[src/rtl/i2c_pkg.sv]
// i2c_pkg: shared I2C widths, target FSM state encoding and address-match helper.
package i2c_pkg;
    localparam int I2C_ADDR_WIDTH = 7;
    localparam int I2C_DATA_WIDTH = 8;

    typedef enum logic [3:0] {
        IDLE, ADDR, ADDR_ACK, WR_DATA, WR_ACK, RD_WAIT, RD_DATA, RD_ACK, SKIP
    } i2c_target_state_t;

    // The general call address never matches, whatever the configured address is.
    function automatic logic addr_hit(input logic [I2C_ADDR_WIDTH-1:0] a,
                                      input logic [I2C_ADDR_WIDTH-1:0] t);
        return (a == t) && (a != '0);
    endfunction
endpackage

[src/rtl/i2c_target_if.sv]
// i2c_target_if: bus lines and byte handshake between an I2C target and its user.
interface i2c_target_if;
    import i2c_pkg::*;
    logic scl_i, sda_i, scl_o, sda_o;
    logic start_o, rw_o, stop_o, rx_valid_o, tx_req_o, tx_valid_i, tx_nack_o, busy_o;
    logic [I2C_DATA_WIDTH-1:0] rx_data_o, tx_data_i;

    modport slave (
        input  scl_i, sda_i, tx_data_i, tx_valid_i,
        output scl_o, sda_o, start_o, rw_o, stop_o, rx_data_o, rx_valid_o,
               tx_req_o, tx_nack_o, busy_o
    );
    modport master (
        output scl_i, sda_i, tx_data_i, tx_valid_i,
        input  scl_o, sda_o, start_o, rw_o, stop_o, rx_data_o, rx_valid_o,
               tx_req_o, tx_nack_o, busy_o
    );
endinterface

[src/rtl/i2c_line_sync.sv]
// i2c_line_sync: 2-FF synchronizer for one bus line with rise/fall pulses.
module i2c_line_sync (
    input  logic clk_i,
    input  logic rst_i,
    input  logic d,
    output logic q,
    output logic rise,
    output logic fall
);
    logic [2:0] s;

    always_ff @(posedge clk_i or negedge rst_i)
        if (!rst_i) s <= '1;
        else s <= {s[1:0], d};

    assign q    = s[1];
    assign rise = s[1] & ~s[2];
    assign fall = ~s[1] & s[2];
endmodule

[src/rtl/i2c_target.sv]
// i2c_target: I2C target; receives written bytes, serves read bytes with clock stretching.
module i2c_target
    import i2c_pkg::*;
#(
    parameter logic [I2C_ADDR_WIDTH-1:0] TARGET_ADDR = 7'h22
) (
    input logic          clk_i,
    input logic          rst_i,
    i2c_target_if.slave  bus
);
    i2c_target_state_t state, nxt;
    logic scl_q, scl_rise, scl_fall, sda_q, sda_rise, sda_fall;
    logic start_c, stop_c, match, sda_r, busy, rw, start_p, stop_p, rx_valid, tx_nack;
    logic [3:0] cnt;
    logic [I2C_DATA_WIDTH-1:0] sr, rx_data;

    i2c_line_sync u_scl (.clk_i, .rst_i, .d(bus.scl_i), .q(scl_q), .rise(scl_rise), .fall(scl_fall));
    i2c_line_sync u_sda (.clk_i, .rst_i, .d(bus.sda_i), .q(sda_q), .rise(sda_rise), .fall(sda_fall));

    // scl must already have been high on the previous sample, so a read MSB launched
    // together with the end of a stretch is never taken for START/STOP.
    assign start_c = sda_fall & scl_q & ~scl_rise;
    assign stop_c  = sda_rise & scl_q & ~scl_rise;
    assign match   = addr_hit(sr[7:1], TARGET_ADDR);

    always_ff @(posedge clk_i or negedge rst_i)
        if (!rst_i) state <= IDLE;
        else state <= nxt;

    always_comb begin
        nxt = state;
        if (start_c) nxt = ADDR;
        else if (stop_c) nxt = IDLE;
        else
            case (state)
                ADDR:     if (scl_fall && cnt == 4'd8) nxt = match ? ADDR_ACK : SKIP;
                ADDR_ACK: if (scl_fall) nxt = rw ? RD_WAIT : WR_DATA;
                WR_DATA:  if (scl_fall && cnt == 4'd8) nxt = WR_ACK;
                WR_ACK:   if (scl_fall) nxt = WR_DATA;
                RD_WAIT:  if (bus.tx_valid_i) nxt = RD_DATA;
                RD_DATA:  if (scl_fall && cnt == 4'd8) nxt = RD_ACK;
                RD_ACK:   nxt = (scl_rise && sda_q) ? SKIP : (scl_fall && cnt == 4'd9) ? RD_WAIT : RD_ACK;
                default:  nxt = state;
            endcase
    end

    always_comb begin
        bus.scl_o    = state != RD_WAIT;
        bus.tx_req_o = state == RD_WAIT;
    end

    always_ff @(posedge clk_i or negedge rst_i)
        if (!rst_i) begin
            cnt <= '0; sr <= '0; sda_r <= 1'b1; rx_data <= '0; rx_valid <= 1'b0; busy <= 1'b0;
            rw <= 1'b0; start_p <= 1'b0; stop_p <= 1'b0; tx_nack <= 1'b0;
        end else begin
            rx_valid <= 1'b0; start_p <= 1'b0; stop_p <= 1'b0; tx_nack <= 1'b0;
            if (start_c) begin
                cnt <= '0; sda_r <= 1'b1; busy <= 1'b0;
            end else if (stop_c) begin
                sda_r <= 1'b1; busy <= 1'b0; stop_p <= busy;
            end else
                case (state)
                    ADDR:
                        if (scl_rise) begin
                            sr <= {sr[6:0], sda_q}; cnt <= cnt + 4'd1;
                        end else if (scl_fall && cnt == 4'd8 && match) begin
                            start_p <= 1'b1; rw <= sr[0]; busy <= 1'b1; sda_r <= 1'b0;
                        end
                    ADDR_ACK, WR_ACK:
                        if (scl_fall) begin
                            sda_r <= 1'b1; cnt <= '0;
                        end
                    WR_DATA:
                        if (scl_rise) begin
                            sr <= {sr[6:0], sda_q}; cnt <= cnt + 4'd1;
                            if (cnt == 4'd7) begin
                                rx_data <= {sr[6:0], sda_q}; rx_valid <= 1'b1;
                            end
                        end else if (scl_fall && cnt == 4'd8) sda_r <= 1'b0;
                    RD_WAIT:
                        if (bus.tx_valid_i) begin
                            sda_r <= bus.tx_data_i[7]; sr <= {bus.tx_data_i[6:0], 1'b0}; cnt <= 4'd1;
                        end
                    RD_DATA:
                        if (scl_fall) begin
                            sda_r <= (cnt == 4'd8) ? 1'b1 : sr[7];
                            sr <= {sr[6:0], 1'b0};
                            cnt <= (cnt == 4'd8) ? cnt : cnt + 4'd1;
                        end
                    RD_ACK:
                        if (scl_rise) begin
                            tx_nack <= sda_q; cnt <= sda_q ? cnt : 4'd9;
                        end
                    default: sda_r <= 1'b1;
                endcase
        end

    assign bus.sda_o      = sda_r;
    assign bus.start_o    = start_p;
    assign bus.stop_o     = stop_p;
    assign bus.rw_o       = rw;
    assign bus.busy_o     = busy;
    assign bus.rx_data_o  = rx_data;
    assign bus.rx_valid_o = rx_valid;
    assign bus.tx_nack_o  = tx_nack;
endmodule

[src/flat_wrapper.sv]
// flat-port wrapper written by rule: the top's interface ports become plain ports
module i2c_target_flat import i2c_pkg::*;
#(
    parameter logic [I2C_ADDR_WIDTH-1:0] TARGET_ADDR = 7'h22
)
  (clk_i, rst_i, bus_scl_i, bus_sda_i, bus_tx_data_i, bus_tx_valid_i, bus_scl_o, bus_sda_o, bus_start_o, bus_rw_o, bus_stop_o, bus_rx_data_o, bus_rx_valid_o, bus_tx_req_o, bus_tx_nack_o, bus_busy_o);
  i2c_target_if bus_i ();
  input logic clk_i;
  input logic rst_i;
  input wire logic [$bits(bus_i.scl_i)-1:0] bus_scl_i;
  input wire logic [$bits(bus_i.sda_i)-1:0] bus_sda_i;
  input wire logic [$bits(bus_i.tx_data_i)-1:0] bus_tx_data_i;
  input wire logic [$bits(bus_i.tx_valid_i)-1:0] bus_tx_valid_i;
  output wire logic [$bits(bus_i.scl_o)-1:0] bus_scl_o;
  output wire logic [$bits(bus_i.sda_o)-1:0] bus_sda_o;
  output wire logic [$bits(bus_i.start_o)-1:0] bus_start_o;
  output wire logic [$bits(bus_i.rw_o)-1:0] bus_rw_o;
  output wire logic [$bits(bus_i.stop_o)-1:0] bus_stop_o;
  output wire logic [$bits(bus_i.rx_data_o)-1:0] bus_rx_data_o;
  output wire logic [$bits(bus_i.rx_valid_o)-1:0] bus_rx_valid_o;
  output wire logic [$bits(bus_i.tx_req_o)-1:0] bus_tx_req_o;
  output wire logic [$bits(bus_i.tx_nack_o)-1:0] bus_tx_nack_o;
  output wire logic [$bits(bus_i.busy_o)-1:0] bus_busy_o;
  assign bus_i.scl_i = bus_scl_i;
  assign bus_i.sda_i = bus_sda_i;
  assign bus_i.tx_data_i = bus_tx_data_i;
  assign bus_i.tx_valid_i = bus_tx_valid_i;
  assign bus_scl_o = bus_i.scl_o;
  assign bus_sda_o = bus_i.sda_o;
  assign bus_start_o = bus_i.start_o;
  assign bus_rw_o = bus_i.rw_o;
  assign bus_stop_o = bus_i.stop_o;
  assign bus_rx_data_o = bus_i.rx_data_o;
  assign bus_rx_valid_o = bus_i.rx_valid_o;
  assign bus_tx_req_o = bus_i.tx_req_o;
  assign bus_tx_nack_o = bus_i.tx_nack_o;
  assign bus_busy_o = bus_i.busy_o;
  i2c_target #(.TARGET_ADDR(TARGET_ADDR)) u_core (.clk_i(clk_i), .rst_i(rst_i), .bus(bus_i));
endmodule
[config.mk]
export PLATFORM = asap7
export DESIGN_NAME = i2c_target_flat
export DESIGN_NICKNAME = d
export VERILOG_FILES = /design/src/rtl/i2c_pkg.sv /design/src/rtl/i2c_target_if.sv /design/src/rtl/i2c_line_sync.sv /design/src/rtl/i2c_target.sv /design/src/flat_wrapper.sv
export SDC_FILE = /design/constraint.sdc
export NUM_CORES = 1
export LEC_CHECK = 0
export ABC_AREA = 1
export BUFFER_PORTS_ARGS = -buffer_cell BUFx2_ASAP7_75t_R
export CORE_MARGIN = 2
export CORE_UTILIZATION = 30
export CORNER = TC
export DETAILED_ROUTE_END_ITERATION = 12
export PLACE_DENSITY = 0.45
export SLEW_MARGIN = 20
export SYNTH_ARGS = -nofsm -noshare
export SYNTH_HDL_FRONTEND = slang
export SYNTH_SLANG_ARGS = --single-unit
[constraint.sdc]
# times in ps, capacitances in fF
create_clock -name clk_i -period 360 [get_ports clk_i]
set_clock_uncertainty 20 [all_clocks]
set_input_delay 72 -clock clk_i [delete_from_list [all_inputs] [get_ports clk_i]]
set_output_delay 72 -clock clk_i [all_outputs]
set_load 3 [all_outputs]
==> metrics, run 1 <==
status=finished, final reports clean; Yosys Warn Count=1; max frequency=roughly 2900 MHz; Fin. Hold Viols=0; vias in the first global route=approximately 2400; R2R cell count=9; R2R setup slack=approximately 17 ps; Placed Area=between 40 and 50 um^2; Setup Viol. Count Final=0; CP max-delay cell=DFFASRHQNx1; worst vdd ir=0.002285 V; mapped cell area=just under 40 um^2; RSZ-0062 raised after global routing=no; aggregate routed wire length=just over 800 um; Worst Tran Pin Value=approximately 130 ps; sequential cell area=14.03 um^2; Design Area, Final=46.57 um^2; syn_area_per_cell=0.1301 um^2; Crit path required time=approximately 270 ps; CTS tree=done; Yosys cell types=29; Reg clk slew, reported paths=24 ps; Leakage=approximately 37 nW; 1st-iter DRT viols=roughly 50; core area=about 130 um^2; worst r2r src=u_core.state[0]; DIE WIDTH=15.43 um; fill cell count=660; fin. max-slew vios=0; Logic pwr share=between 30 and 40%; Num CTS Buffers=5; clk root buf=BUFx4; final setup TNS=0 ps; Worst Path Max Fanout=16; HPWL Detailed=677.4 um; critical setup path kind=reg2out; Core Util, Final=a little under two fifths; final worst-path cycle share=around 97%; commonest non-fill, non-tap cell in the layout=NAND2x1; row cnt=around 40; Synth Instances=301; Power Density=~8300 mW/mm^2; largest net degree at the start of global routing=26; min-delay worst type=in2async; crit path launch=u_core.state[2]; dpl ws=between 15 and 20 ps; antenna viol nets, final=0; GR Util All Layers=~4.2%; Layout area overhead=18.91%; Slew HR=59.78%; Clock Path Buffers=2; Pint=0.2211 mW; crit path DAT=between 200 and 300 ps; Critical Path End Type=output port; share of post-route cells with drive strength above 1=a little under a quarter; Clock Latency Late Sink=approximately 57 ps; MaxCap Viol Count=0; RR Endpoint=u_core.sr[4]; GR Overflow Total=0; slowest cell delay on critical path=~61 ps; min Tclk post-route=349.9 ps; H-tree levels=2; Synth Register Bits=37; routed vias=approximately 2600; sw frac=between 40% and 50%; worst path cell trace=BUFx6f -> NOR2x2 -> INVx2 -> NOR2x2 -> BUFx12f -> BUFx2; Sw Pwr=roughly 0.17 mW; startpoint types=flip-flop; Seq pwr share=around 37%; Avg WL per Cell=1.771 um; DR pass1 iterations=2; Final #Nets=just under 400; antenna cells=0; Starting Density=31.20%; first-pass GRT wire length=around 1300 um; Die Y-Extent=between 15 and 20 um; vias per cell=approximately 5.6; Pwr Total=about 0.39 mW; area of the multi-input gates=~22 um^2; most frequent cells in the layout=NAND2x1 (51), NOR2x1 (46), INVx1 (40); num ports=30; Residual DRC=0; Most common cell on crit path=NOR2x2; die area=about 240 um^2; clock network power share=24.1%; sequential area share after synthesis=~36%; Placer Congestion=~0.55; port buffer count=29; worst setup slack after layout=around 10 ps; Clock Sinks=37
[synth_stat cells, drive strengths merged]
master     count  area share, %
AOI211         1           0.45
AND2           6            1.5
AND3           4           0.89
NAND3          8            3.3
DFFASRHQN     37             36
INV           47            5.8
BUF            8            2.8
NOR3           2           0.82
NAND2         64             16
NOR2          56             14
OAI21         25            7.4
OA21           1           0.26
XOR2           1           0.41
AO21          23            5.1
OAI22          1           0.37
OA211          1           0.30
OR3            3           0.71
TIEHI          1           0.11
AOI22          1           0.37
AOI21         11            3.3
[critical path: cells and delay by family, from the launching register on]
family / cells / cell delay, ps
buffers and inverters: 4 / 97
flip-flops: 1 / 61
AND/OR/NAND/NOR: 2 / 34
[worst max-delay path by stage]
stage	cells past startpoint	to
finish	6	bus_tx_req_o
global route	6	bus_tx_req_o
CTS	6	bus_tx_req_o
detailed placement	8	u_core.sr[4]
global placement	7	u_core.sr[4]
floorplan	9	u_core.sr[7]
[power by group through the flow]
stage	clock network, mW	registers [mW]	logic (mW)
after floorplan	0	0.143	0.134
after global placement	0	0.152	0.143
after detailed placement	0	0.152	0.143
after CTS	0.0963	0.145	0.151
after global routing	0.0994	0.146	0.158
final	0.0934	0.144	0.150
[stage by stage]
stage                     hold slack (ps)  instances
after floorplan                     25.33        337
after global placement              27.35        448
after detailed placement            26.92        448
after CTS                           10.46        462
after global routing                9.017        462
final                               10.23        462
[registers in the layout, summed over array words and instances (netlist names)]
register,flops
u_core.bus.busy_o,1
u_core.bus.rw_o,1
u_core.bus.rx_data_o,8
u_core.bus.rx_valid_o,1
u_core.bus.sda_o,1
u_core.bus.start_o,1
u_core.bus.stop_o,1
u_core.bus.tx_nack_o,1
u_core.cnt,4
u_core.sr,8
u_core.state,4
u_core.u_scl.s,3
u_core.u_sda.s,3
[area by class of cell]
class	count	area share [%]
inverter	47	4.884
multi-input combinational	208	46.62
tie	37	3.475
clock inverter	1	0.1879
tap	82	5.135
clock buffer	7	1.972
timing repair buffer	43	7.608
sequential	37	30.12
[repair_timing]
| item | 4_1_cts | 5_1_grt |
|---|---|---|
| endpoints found under the hold margin | 2 | 0 |
| pin swaps | 0 | 0 |
| setup endpoints to repair | 1 | 1 |
| resized for setup | 1 | 2 |
| setup buffers | 4 | 0 |
| hold buffers | 2 | 0 |
[metal layers]
layer | wire, um | share of wire [%] | GRT usage, %
M4 | 46 | 5.6 | 1.301
M6 | 0 | 0 | 0
M2 | 364 | 44 | 10.07
M7 | 0 | 0 | 0
M5 | 25 | 3.1 | 1.041
M3 | 382 | 47 | 8.113
[kinds of logic after synthesis]
family                    after synthesis  synth area share (%)
buffers and inverters                  55                 8.637
DFF                                    37                 35.82
and+or+nand+nor                       143                 37.42
AOI/OAI and AO/OA                      64                 17.61
other                                   1                0.1117
xor gates and xnor gates                1                0.4095
Note: power is estimated with default switching activity, not from simulation.
==> run 2: changes to the inputs <==
Settings changed: CORE_UTILIZATION 30 to 60, PLACE_DENSITY 0.45 to 0.79.
==> metrics, run 2 (same netlist as run 1, synthesis figures left out) <==
Starting Density=62.58% (was 31.20%); Layout area overhead=15.82% (was 18.91%); worst hold path depth=2; status=finished, final reports clean (unchanged); num ports=30 (unchanged); RSZ-0062 raised after global routing=no (unchanged); final setup TNS=0 ps (unchanged); Crit path required time=374 ps (was 268 ps); Setup Viol. Count Final=0 (unchanged); commonest non-fill, non-tap cell in the layout=NAND2x1 (unchanged); M2 Track Usage GR=14.44% (was 10.07%); vias in the first global route=2425 (was 2363); Clock Sinks=37 (unchanged); worst vdd ir=0.002412 V (was 0.002285 V); row cnt=29 (was 41); Avg WL per Cell=1.607 um (was 1.771 um); GRT M4 Usage=2.040% (was 1.301%); RR Endpoint=u_core.sr[4] (unchanged); GR peak layer=M2 (unchanged); max frequency=2950 MHz (was 2858 MHz); Placer Congestion=0.5720 (was 0.5523); Clock Latency Late Sink=53 ps (was 57 ps); Pwr Total=0.3572 mW (was 0.3879 mW); clk root buf=BUFx2 (was BUFx4); Residual DRC=0 (unchanged); Fin. Hold Viols=0 (unchanged); Power Density=7875 mW/mm^2 (was 8329 mW/mm^2); critical setup path kind=reg2reg (was reg2out); CTS tree=done (unchanged); HPWL Detailed=581.5 um (was 677.4 um); Most common cell on crit path=NOR2x2 (unchanged); MaxCap Viol Count=0 (unchanged); H-tree levels=2 (unchanged); Reg clk slew, reported paths=34 ps (was 24 ps); die area=145.9 um^2 (was 237.9 um^2); GR Util All Layers=6.199% (was 4.222%); 1st-iter DRT viols=69 (was 49); crit path DAT=353 ps (was 258 ps); worst path cell trace=BUFx3 -> INVx4 -> NOR2x2 -> NAND2x2 -> NOR2x1 -> OR3x2 -> NOR2x2 -> NAND2x1 -> OAI21x1 (was BUFx6f -> NOR2x2 -> INVx2 -> NOR2x2 -> BUFx12f -> BUFx2); min Tclk post-route=339.0 ps (was 349.9 ps); slowest cell delay on critical path=63 ps (was 61 ps); WHS Endpoint=u_core.u_sda.s[0]; antenna cells=0 (unchanged); first-pass GRT wire length=1190 um (was 1288 um); Clock Path Buffers=2 (unchanged); GRT M3 Usage=11.95% (was 8.113%); fin. max-slew vios=0 (unchanged); routed vias=2623 (was 2602); Critical Path End Type=flip-flop (was output port); Final #Nets=393 (was 392); Leakage=35.68 nW (was 36.76 nW); worst r2r src=u_core.state[3] (was u_core.state[0]); Die Y-Extent=12.08 um (was 15.43 um); delay-heaviest family, CP=simple AND/OR/NAND/NOR gates (was buffers and inverters); Gates resized, CTS repair=0 (was 1); DR pass1 iterations=2 (unchanged); core area=62.58 um^2 (was 125.5 um^2); largest net degree at the start of global routing=28 (was 26); antenna viol nets, final=0 (unchanged); GR Overflow Total=0 (unchanged); share of post-route cells with drive strength above 1=23.95% (unchanged); vias per cell=5.989 (was 5.632); most frequent cells in the layout=NAND2x1 (51), NOR2x1 (46), INVx1 (40) (unchanged); fill cell count=352 (was 660); Worst Tran Pin Value=128.5 ps (was 128.7 ps); Num CTS Buffers=5 (unchanged); Worst Path Max Fanout=15 (was 16); WP buf/inv=2 (was 4); final worst-path cycle share=94.16% (was 97.19%); min-delay worst type=in2reg (was in2async); port buffer count=29 (unchanged); area of the multi-input gates=21.71 um^2 (unchanged); aggregate routed wire length=704 um (was 818 um); sequential cell area=14.03 um^2 (unchanged); R2R setup slack=21 ps (was 17 ps); R2R cell count=9 (unchanged); startpoint types=flip-flop (unchanged); Slew HR=59.85% (was 59.78%); DIE WIDTH=12.08 um (was 15.43 um); CP max-delay cell=DFFASRHQNx1 (unchanged); Hold Startpoint=bus_sda_i
[run 2: cell types whose count changed in the layout (fill, tap and decap cells not counted)]
cell,change
BUFx6f,-1
BUFx10,-1
BUFx4,-5
INVx4,-1
BUFx12f,-1
INVx3,+1
BUFx3,+3
BUFx2,+5
[run 2: per-stage QoR]
stage	hold WS (ps)	setup slack, ps	utilization, %	instances	cell area (um^2)
after detailed placement	28.29	18.25	70.53	424	44.13
after floorplan	25.33	46.51	-	337	40.74
after global routing	3.547	7.846	72.48	438	45.36
final	10.31	21.01	72.48	438	45.36
after CTS	8.864	10.06	72.06	435	45.10
after global placement	26.89	23.05	70.53	424	44.13
[run 2: layer usage]
layer	vias to the layer above	wire [um]	share of wire, %
M2	1409	268	38
M4	27	63	8.9
M5	0	25	3.6
M3	136	345	49
M7	-	0	0
M6	0	0	0
M1	1051	-	-
[run 2: worst max path at each step]
stage | start | endpoint | slack, ps | depth (start not counted)
floorplan | u_core.u_sda.s[1] | u_core.sr[7] | 47 | 9
global placement | u_core.state[1] | u_core.sr[4] | 23 | 7
detailed placement | u_core.state[1] | u_core.sr[4] | 18 | 7
CTS | u_core.state[2] | bus_tx_req_o | 10 | 5
global route | u_core.state[3] | u_core.sr[4] | 8 | 9
finish | u_core.state[3] | u_core.sr[4] | 21 | 9
[run 2: layout make-up]
| type | instances | area share (%) |
|---|---|---|
| multi-input combinational | 208 | 47.86 |
| sequential | 37 | 30.92 |
| timing repair buffer | 44 | 7.490 |
| inverter | 47 | 5.014 |
| tap | 58 | 3.729 |
| tie | 37 | 3.568 |
| clock buffer | 6 | 1.254 |
| clock inverter | 1 | 0.1607 |
[run 2: power breakdown]
part	leakage (nW)	internal [mW]	total, mW	switching, mW
combinational	29.1	0.0548	0.147	0.0924
sequential	5.83	0.114	0.144	0.0299
clock	0.725	0.0269	0.0663	0.0394
total	35.7	0.196	0.357	0.162
[run 2: what timing repair did]
item,4_1_cts,5_1_grt
setup endpoints to repair,1,1
gates cloned,0,0
hold buffers,2,0
setup buffers,2,3
endpoints found under the hold margin,2,0
pin swaps,0,0
==> run 3: changes to the inputs <==
Settings changed: GPL_TIMING_DRIVEN set to 0, SKIP_LAST_GASP set to 1.
==> metrics, run 3 (same netlist as run 1, synthesis figures left out) <==
status=finished, final reports clean (unchanged); vias per cell=5.931 (was 5.989); vias in the first global route=2419 (was 2425); Crit path required time=268 ps (was 374 ps); Cells after DPL=424 (unchanged); aggregate routed wire length=703 um (was 704 um); Clock Path Buffers=2 (unchanged); Placer Congestion=0.5711 (was 0.5720); Fin. Hold Viols=0 (unchanged); Starting Density=62.58% (unchanged); GR Overflow Total=0 (unchanged); antenna cells=0 (unchanged); final worst-path cycle share=96.43% (was 94.16%); Die Y-Extent=12.08 um (unchanged); startpoint types=flip-flop (unchanged); share of post-route cells with drive strength above 1=23.75% (was 23.95%); Residual DRC=0 (unchanged); Pwr Total=0.3738 mW (was 0.3572 mW); most frequent cells in the layout=NAND2x1 (51), NOR2x1 (46), INVx1 (40) (unchanged); Logic pwr share=40.3% (was 41.2%); final setup TNS=0 ps (unchanged); row cnt=29 (unchanged); HPWL Detailed=576.5 um (was 581.5 um); sw frac=44.28% (was 45.25%); Sw Pwr=0.1655 mW (was 0.1616 mW); GR Util All Layers=6.082% (was 6.199%); MaxCap Viol Count=0 (unchanged); Final #Nets=391 (was 393); commonest non-fill, non-tap cell in the layout=NAND2x1 (unchanged); min-delay worst type=in2reg (unchanged); crit path DAT=255 ps (was 353 ps); port buffer count=29 (unchanged); Finished Layout Cells=437 (was 438); Clock Latency Late Sink=54 ps (was 53 ps); min Tclk post-route=347.1 ps (was 339.0 ps); Critical Path End Type=output port (was flip-flop); die area=145.9 um^2 (unchanged); antenna viol nets, final=0 (unchanged); Seq pwr share=38.5% (was 40.2%); core area=62.58 um^2 (unchanged); H-tree levels=2 (unchanged); DR pass1 iterations=4 (was 2); first-pass GRT wire length=1184 um (was 1190 um); DIE WIDTH=12.08 um (unchanged); dpl ws=23.76 ps (was 18.25 ps); Core Util, Final=73.25% (was 72.48%); CTS tree=done (unchanged); num ports=30 (unchanged); Setup Viol. Count Final=0 (unchanged); Slew HR=46.39% (was 59.85%); Num CTS Buffers=5 (unchanged); max frequency=2881 MHz (was 2950 MHz); Worst Path Max Fanout=10 (was 15); largest net degree at the start of global routing=38 (was 28); clock network power share=21.2% (was 18.6%); Layout area overhead=17.05% (was 15.82%); Pint=0.2082 mW (was 0.1955 mW); Clock Sinks=37 (unchanged); hold slack=9.988 ps (was 10.31 ps); Design Area, Final=45.84 um^2 (was 45.36 um^2); routed vias=2592 (was 2623); clk root buf=BUFx2 (unchanged); critical setup path kind=reg2out (was reg2reg); Power Density=8154 mW/mm^2 (was 7875 mW/mm^2); RSZ-0062 raised after global routing=no (unchanged); Placed Area=44.54 um^2 (was 44.13 um^2); worst vdd ir=0.002431 V (was 0.002412 V); Leakage=37.15 nW (was 35.68 nW); worst setup slack after layout=12.86 ps (was 21.01 ps); Reg clk slew, reported paths=36 ps (was 34 ps); fin. max-slew vios=0 (unchanged); Avg WL per Cell=1.609 um (was 1.607 um); Worst Tran Pin Value=171.6 ps (was 128.5 ps); 1st-iter DRT viols=91 (was 69)
[run 3: cell count changes in the layout (fill, tap and decap cells not counted), sizes merged]
cell	delta
BUF	-1
[run 3: worst max-delay path, cell delays in order, from the launching register on]
cell and delay, ps:
DFFASRHQNx1 64, BUFx6f 26, NOR2x2 19, INVx3 16, NOR2x2 15, BUFx4f 28
BUFx2 28
[run 3: timing repair]
action                                  CTS  global route
endpoints found under the hold margin     2             0
setup buffers                             1             2
gates cloned                              0             0
hold buffers                              2             0
pin swaps                                 0             1
gates resized for setup                   0             2
endpoints found under the setup margin    1             1
[run 3: power by group through the flow]
stage / combinational (mW) / clock [mW] / sequential [mW]
final: 0.151 / 0.0793 / 0.144
after global routing: 0.158 / 0.0843 / 0.145
after detailed placement: 0.150 / 0 / 0.147
after CTS: 0.151 / 0.0807 / 0.144
after floorplan: 0.134 / 0 / 0.143
after global placement: 0.147 / 0 / 0.146
[run 3: final cells by class]
type	count	area, um^2
tie cells	37	1.618
well taps	58	1.691
fillers	370	16.74
inverters	47	2.289
clock buffers	7	0.7436
flip-flops and latches	37	14.03
repair buffers	34	2.522
plain buffers	8	1.137
clock inverters	1	0.1021
multi-input cells	208	21.71
[run 3: path summary, 6_finish.rpt]
| kind | startpoint | end | slack, ps | cells past startpoint |
|---|---|---|---|---|
| max | u_core.state[2] | bus_tx_req_o | 13 | 6 |
| min | bus_scl_i | u_core.u_scl.s[0] | 10 | 2 |
| max reg2reg | u_core.u_sda.s[1] | u_core.sr[1] | 24 | 8 |
| min reg2reg | u_core.u_sda.s[0] | u_core.u_sda.s[1] | 25 | 1 |
| max in group asynchronous | rst_i | u_core.u_sda.s[2] | 215 | 1 |
| min in group asynchronous | rst_i | u_core.bus.rx_valid_o | 23 | 1 |
[run 3: layer usage]
| metal | wire, um | up-vias | global-route usage (%) |
|---|---|---|---|
| M3 | 356 | 105 | 12.35 |
| M7 | 0 | - | 0 |
| M4 | 43 | 26 | 1.637 |
| M6 | 0 | 0 | 0 |
| M1 | - | 1048 | - |
| M2 | 278 | 1413 | 14.05 |
| M5 | 24 | 0 | 1.405 |
